--- config.mk ---
export PLATFORM = ihp-sg13g2
export DESIGN_NAME = message_receiver
export DESIGN_NICKNAME = d
export VERILOG_FILES = /design/src/rtl/msg_pkg.sv /design/src/rtl/msg_checksum.sv /design/src/rtl/message_receiver.sv
export SDC_FILE = /design/constraint.sdc
export NUM_CORES = 1
export LEC_CHECK = 0
export BUFFER_PORTS_ARGS = -buffer_cell sg13g2_buf_2
export CELL_PAD_IN_SITES_DETAIL_PLACEMENT = 1
export CELL_PAD_IN_SITES_GLOBAL_PLACEMENT = 1
export CORE_MARGIN = 20
export CORE_UTILIZATION = 45
export DETAILED_ROUTE_END_ITERATION = 7
export PLACE_DENSITY = 0.78
export SYNTH_ARGS = -nofsm -noshare
export SYNTH_HDL_FRONTEND = slang
export SYNTH_HIERARCHICAL = 1
export SYNTH_SLANG_ARGS = --single-unit
--- constraint.sdc ---
create_clock -name clk -period 1.6 [get_ports clk]
set_input_delay 0.16 -clock clk [delete_from_list [all_inputs] [get_ports clk]]
set_output_delay 0.16 -clock clk [all_outputs]
set_load 0.005 [all_outputs]
--- src/rtl/msg_pkg.sv ---
// Framing constants and types shared by both ends of the sensor messaging path.
package msg_pkg;

  localparam logic [15:0] SYNC_WORD_DEF = 16'hA55A;

  typedef enum logic [1:0] {
    HUNT,
    PAYLOAD,
    CHECK
  } msg_state_t;

  function automatic int msg_words(input int sensors, input int bitwidth);
    return sensors * 2 * bitwidth / 16;
  endfunction

  function automatic int msg_wpc(input int bitwidth);
    return bitwidth / 16;
  endfunction

endpackage

--- src/rtl/msg_checksum.sv ---
// 16-bit additive frame checksum: clear, accumulate, compare.
module msg_checksum (
  input  logic        clk,
  input  logic        rst,
  input  logic        clear,
  input  logic        add,
  input  logic [15:0] word,
  input  logic [15:0] chk,
  output logic        match
);

  logic [15:0] sum;

  always_ff @(posedge clk) begin
    if (rst) begin
      sum <= '0;
    end else if (clear) begin
      sum <= '0;
    end else if (add) begin
      sum <= sum + word;
    end
  end

  assign match = (sum == chk);

endmodule

--- src/rtl/message_receiver.sv ---
// Hunts for a sync word, reassembles a checksummed frame and
// presents good frames on a valid/ack output.
module message_receiver
  import msg_pkg::*;
#(
  parameter int          SENSORS   = 1,
  parameter int          BITWIDTH  = 32,
  parameter logic [15:0] SYNC_WORD = SYNC_WORD_DEF
) (
  input  logic                          clk,
  input  logic                          rst,
  input  logic [15:0]                   spi_in,
  input  logic                          spi_rx_ready,
  output logic                          read,
  output logic [SENSORS*2*BITWIDTH-1:0] data,
  output logic                          data_valid,
  input  logic                          ack,
  output logic                          frame_error
);

  localparam int WORDS = msg_words(SENSORS, BITWIDTH);
  localparam int WPC   = msg_wpc(BITWIDTH);
  localparam int CW    = $clog2(WORDS) + 1;
  localparam int DW    = SENSORS * 2 * BITWIDTH;

  msg_state_t    state;
  msg_state_t    state_nx;
  logic [CW-1:0] cnt;
  logic [DW-1:0] stage;

  logic sum_clr;
  logic sum_add;
  logic match;
  logic commit;
  logic fail;

  msg_checksum u_sum (
    .clk   (clk),
    .rst   (rst),
    .clear (sum_clr),
    .add   (sum_add),
    .word  (spi_in),
    .chk   (spi_in),
    .match (match)
  );

  always_comb begin
    state_nx = state;
    read     = 1'b0;
    sum_clr  = 1'b0;
    sum_add  = 1'b0;
    commit   = 1'b0;
    fail     = 1'b0;
    unique case (state)
      HUNT: begin
        read = spi_rx_ready;
        if (spi_rx_ready && spi_in == SYNC_WORD) begin
          sum_clr  = 1'b1;
          state_nx = PAYLOAD;
        end
      end
      PAYLOAD: begin
        read    = spi_rx_ready;
        sum_add = spi_rx_ready;
        if (spi_rx_ready && cnt == CW'(WORDS - 1)) begin
          state_nx = CHECK;
        end
      end
      CHECK: begin
        // hold the checksum word in the SPI core until the old frame is taken
        read = spi_rx_ready && (!data_valid || ack);
        if (read) begin
          commit   = match;
          fail     = !match;
          state_nx = HUNT;
        end
      end
      default: state_nx = HUNT;
    endcase
  end

  always_ff @(posedge clk) begin
    if (rst) begin
      state <= HUNT;
    end else begin
      state <= state_nx;
    end
  end

  always_ff @(posedge clk) begin
    if (rst) begin
      cnt <= '0;
    end else if (sum_clr) begin
      cnt <= '0;
    end else if (sum_add) begin
      cnt <= cnt + 1'b1;
    end
  end

  // channel 0 first on the wire, most significant half of a channel first
  always_ff @(posedge clk) begin
    if (rst) begin
      stage <= '0;
    end else if (sum_add) begin
      for (int i = 0; i < WORDS; i++) begin
        if (cnt == CW'(i)) begin
          stage[((i / WPC) * WPC + (WPC - 1 - i % WPC)) * 16 +: 16] <= spi_in;
        end
      end
    end
  end

  always_ff @(posedge clk) begin
    if (rst) begin
      data        <= '0;
      data_valid  <= 1'b0;
      frame_error <= 1'b0;
    end else begin
      frame_error <= fail;
      if (commit) begin
        data       <= stage;
        data_valid <= 1'b1;
      end else if (ack && data_valid) begin
        data_valid <= 1'b0;
      end
    end
  end

endmodule
Word-level counts from Yosys, hierarchy flattened
Index checks and enable logic that the tools add are counted.
{ "totals": {"output_inout_bits": 67, "register_bits": 151, "inputBits": 20, "wordCells": 54} }
{ "classes": {"mux": 12, "eq_ne": 10, "reduce_logical": 18, "add_sub_neg": 2, "bitwise_logic": 2} }
{ "ops": {"columns": ["cell", "n"], "rows": [
  ["$add 16x16->16", 1],
  ["$eq 16x16->1", 1],
  ["$eq 16x16->1 const B", 1],
  ["$reduce_and 2->1", 4],
  ["$mux 1", 7],
  ["$eq 3x2->1 const B", 2],
  ["$mux 2", 3],
  ["$ne 2x2->1 const B", 3],
  ["$pmux 2 s3", 1],
  ["$logic_and 1x1->1", 4],
  ["$reduce_or 2->1", 2],
  ["$add 3x1->3 const B", 1],
  ["$eq 3x1->1 const B", 1],
  ["$logic_not 3->1", 1],
  ["$reduce_and 3->1", 1],
  ["$reduce_or 3->1", 1],
  ["$eq 2x1->1 const B", 1],
  ["$eq 2x2->1 const B", 1],
  ["$logic_not 1->1", 2],
  ["$logic_not 2->1", 1],
  ["$not 1->1", 2],
  ["$pmux 1 s2", 1],
  ["$reduce_bool 2->1", 1],
  ["$logic_or 1x1->1", 1]
]} }

Depth between registers and ports, before layout
{ "logic_depth": {"ltp_word": 6, "mapped_depth": 10, "ltp_nobuf": 10} }

By module
Netlist, hierarchy kept.
{ "by_module_without_submodules": {"columns": ["mod", "n_inst", "cells_each", "area_each_um2", "seq_area_each_um2"], "rows": [
  ["message_receiver", 1, 626, 10797.5, 6613.5],
  ["msg_checksum", 1, 201, 2652.6, 783.8]
]} }

Worst setup path before layout
Ideal clock, no wire load.
{ "synth_timing": {"kind": "flip-flop to flip-flop", "from": "register u_sum.sum[2]", "to": "register u_sum.sum[9]", "synth_period_minus_slack_ps": 1501, "stages_incl_launch_ff": 11, "path_buffers": 0, "setup_ps": 120, "arrival_ps": 1380, "required_time_ps": 1480, "path_slack_ps": 99, "path_cell_list": "dfrbpq_1 > or2_1 > and3_1 > a22oi_1 > nand4_1 > o21ai_1 > a21oi_2 > o21ai_1 > xor2_1 > or3_1 > a21oi_2"} }
{ "synth_between": {"elab_chain_len": 1} }
{ "synth_lines": {"columns": ["item", "line_no", "source"], "rows": [
  ["start: declaration", "msg_checksum.sv:12", "logic [15:0] sum;"],
  ["start signal: assignment", "msg_checksum.sv:20", "sum <= sum + word;"],
  ["$add 16x16->16", "msg_checksum.sv:20", null]
]} }
Every way passes these cells.
A chain may end at the register's enable or synchronous reset.

Final worst setup path
Same ends and word-level chain as after synthesis.

==> impl_summary.log <==
[metrics] status: finished, violations left
[metrics] violated checks: fanout limit, setup timing
[metrics] startpoint of the most critical hold path: spi_in[11]
[metrics] clock net sink count: 151
[metrics] maximum operating frequency: around 620 MHz
[metrics] max-fanout violation count: 1
[metrics] Critical Path, Cell by Cell: or2_1 -> and3_1 -> a22oi_1 -> nand4_1 -> o21ai_1 -> a21oi_2 -> o21ai_1 -> xor2_1 -> or3_1 -> a21oi_2
[metrics] first-pass GRT wire length: around 50 mm
[metrics] die outline width: around 210 microns
[metrics] number of antenna violations at the first check in global routing: 0
[metrics] cell class contributing the biggest share of worst-path delay: compound AO/OA/AOI/OAI gates
[metrics] total routed wirelength: between 30 and 40 mm
[metrics] leading cell type in the layout, fill and taps excluded: nand2_1
[metrics] Worst Tran Pin Value: between 0.3 and 0.4 ns
[metrics] sequential fraction of the synthesis area: a little over half
[metrics] Register-to-Register Path Depth: 10
[metrics] endpoint arrival time on the critical path: around 1.9 ns
[metrics] most used cells in the layout excluding fill and tap cells: nand2_1, tiehi, dfrbpq_1, a21oi_1, buf_1
[metrics] startpoint types: flop
[metrics] total of buffers placed on input and output ports: 86
[metrics] clock root buffer: buf_8
[metrics] critical path type: reg -> reg
[metrics] Power Density: 549 nW/um^2
[metrics] share of the clock period used by the worst path: 100%
[metrics] final global-route overflow total: 0
[metrics] destination of the worst hold path: stage[11]$_SDFFE_PP0P_
[metrics] FILL cells: about 2000
[metrics] worst stage delay on the critical path: about 0.22 ns
[metrics] slack of the worst reg-to-reg path: -0.005 ns
[metrics] unique cell type count in the Yosys netlist: 31
[metrics] ratio of cells with drive above 1 in the final layout: 15.5%
[metrics] RSZ-0062 raised after global routing: true
[metrics] standby leakage power: 0.698 uW
[metrics] Overall Power: around 9700 uW
[metrics] clock-pin transition on the worst setup and hold timing paths: about 0.03 ns
[metrics] core region area: just under 30000 sq um
[metrics] highest net fanout along the worst path: 4
[metrics] Post-Syn Area: 13500 sq um
[metrics] number of setup violations in the final report: 1
[metrics] IO Pins: between 80 and 90
[metrics] largest net degree at the start of global routing: 17
[metrics] clk buf depth: 3
[metrics] HP Class: in -> reg
[metrics] number of tapcells: 0
[metrics] first-pass iteration count of the detailed router: 4
[metrics] Die Height: roughly 210 microns
[metrics] Starting DRT DRC Count: 311
[metrics] Min Clock Period, post-route: around 1.6 ns
[metrics] Seq cells post-synth: 151
[metrics] number of placement rows: 45
[metrics] Final HPWL DP: around 24 mm
[metrics] final hold viol count: 0
[metrics] GR Util All Layers: 9.49%
[metrics] worst vdd ir: between 0.01 and 0.015 V
[metrics] initial cell density of the core: 45.9%
[metrics] Worst slew margin: about 90%
[metrics] final max-slew violation count: 0
[metrics] final worst-path setup slack: -0.00522 ns
[metrics] remaining design rule violation count: 0
[metrics] synthesized area per cell: between 15 and 20 sq um
[metrics] worst clock skew: around 0.0088 ns
[metrics] kind of end point of the critical path: flop
[metrics] Avg Vias per Cell: around 5.4
[metrics] worst flop-to-flop path endpoint: u_sum/sum[9]$_SDFFE_PP0P_
[metrics] H-tree levels: 5
[metrics] number of max-cap violations: 0
[metrics] Synth warnings: 4
[metrics] vias in the first global route: 7100
[metrics] Routability Congestion: ~0.52
[metrics] Area Overhead vs Synth: 31.5%
[metrics] Vias: 6511
[metrics] net total in the final layout: about 1200
[metrics] Total Die Area: 45300 sq um
[metrics] detail-routed net length per standard cell: between 20 and 30 microns
[metrics] data required time of the worst path: 1.85 ns
[metrics] post-placement worst setup slack: -0.0330 ns
[metrics] clock latency on the worst-skew pair: about 0.37 ns
[metrics] post-route ant nets: 0
[metrics] top cells by area, synth: dfrbpq_1, nand2_1, a21oi_1, xnor2_1, nand2b_1
[metrics] TritonCTS clock tree: done
[metrics] clock buffers created by TritonCTS: 49
[metrics] area share of the leading cell type in the synthesized netlist: a little over half
[metrics] CP max stage cell: dfrbpq_1
[metrics] Worst Hold Depth: 3
[metrics] leading area contributor after synthesis: dfrbpq_1
[metrics] diode insertion count for antenna repair: 0
[metrics] cell count after synthesis: 827
[metrics] Buf/Inv on CP: 0
[metrics] worst reg2reg startpoint: u_sum/sum[2]$_SDFFE_PP0P_
## through the flow
step | hold WS (ns) | util, % | TNS, ns | instances | area (sq um)
after CTS | 0.00172 | 59.9 | 0 | 1209 | 17600
after global placement | 0.278 | 54.4 | 0 | 1144 | 15900
after detailed placement | 0.288 | 54.4 | -0.0705 | 1146 | 15900
final | 0.0394 | 60.3 | -0.00522 | 1216 | 17700
after floorplan | 0.266 | - | 0 | 976 | 14500
after global routing | 0.0112 | 60.3 | -1.77 | 1216 | 17700
## state kept, by name, summed over array words and instances (netlist names)
| register | cells |
|---|---|
| data | 64 |
| stage | 64 |
| u_sum/sum | 16 |
| cnt | 3 |
| state | 2 |
| data_valid | 1 |
| frame_error | 1 |
## power by group
group | internal, uW | total (uW) | switching [uW]
Combinational | 67.2 | 248 | 181
Sequential | 5110 | 5110 | 0.00213
Clock | 2980 | 4340 | 1360
Total | 8160 | 9710 | 1540
## cells in the mapped netlist, drive strengths merged
library cell and instances:
and4 2, nor2b 6, buf 53, nand4 13, or2 4, nand2 268
tiehi 2, or3 2, nor2 34, nand2b 30, a22oi 2, a221oi 3
inv 16, nand3b 7, xor2 16, nor4 11, xnor2 31, nor3 9
and2 6, and3 1, o21ai 13, a21oi 141, dfrbpq 151, nand3 6
## layout make-up
| class | count | area [sq um] | area share (%) |
|---|---|---|---|
| flip-flops and latches | 151 | 7400 | 41.8 |
| clock inverters | 9 | 49.0 | 0.277 |
| repair buffers | 235 | 2130 | 12.0 |
| multi-input cells | 605 | 5420 | 30.7 |
| tie cells | 151 | 1100 | 6.20 |
| inverters | 16 | 87.1 | 0.492 |
| clock buffers | 49 | 1500 | 8.50 |
## routing by layer
| layer | vias to the layer above | track usage (%) | routed length [microns] |
|---|---|---|---|
| Metal1 | 3454 | - | - |
| Metal2 | 2967 | 24.0 | 17300 |
| Metal3 | 88 | 14.8 | 13900 |
| Metal4 | 2 | 0.227 | 680 |
| Metal5 | - | 0 | 30 |
## tightest hold or removal path: stages
cell and delay, ns:
buf_2 0.11, nand2_1 0.05, a21oi_1 0.06
## worst max path at each step
stage	start	endpoint	slack, ns	cells after the start
6_report	u_sum/sum[2]$_SDFFE_PP0P_	u_sum/sum[9]$_SDFFE_PP0P_	-0.005	10
3_3_place_gp	spi_in[9]	u_sum/sum[15]$_SDFFE_PP0P_	0.01	11
5_1_grt	u_sum/sum[4]$_SDFFE_PP0P_	u_sum/sum[9]$_SDFFE_PP0P_	-0.14	10
2_1_floorplan	u_sum/sum[2]$_SDFFE_PP0P_	u_sum/sum[9]$_SDFFE_PP0P_	0.1	10
3_5_place_dp	spi_in[4]	u_sum/sum[9]$_SDFFE_PP0P_	-0.03	11
4_1_cts	u_sum/sum[4]$_SDFFE_PP0P_	u_sum/sum[12]$_SDFFE_PP0P_	0.001	13
## cell families after synthesis
kind of cell           synth area share [%]
AND/OR/NAND/NOR                        23.9
AO/OA/AOI/OAI                          11.0
flip-flops                             55.0
buffers and inverters                  4.96
XOR/XNOR                               5.07
other                                 0.108
## timing repair
| action | CTS | global route |
|---|---|---|
| hold buffers | 1 | 0 |
| pin swaps | 3 | 16 |
| resized for setup | 2 | 18 |
| setup buffers | 4 | 11 |
| endpoints found under the setup margin | 4 | 73 |
| hold endpoints to repair | 2 | 0 |
(Power assumes the default switching activity.)
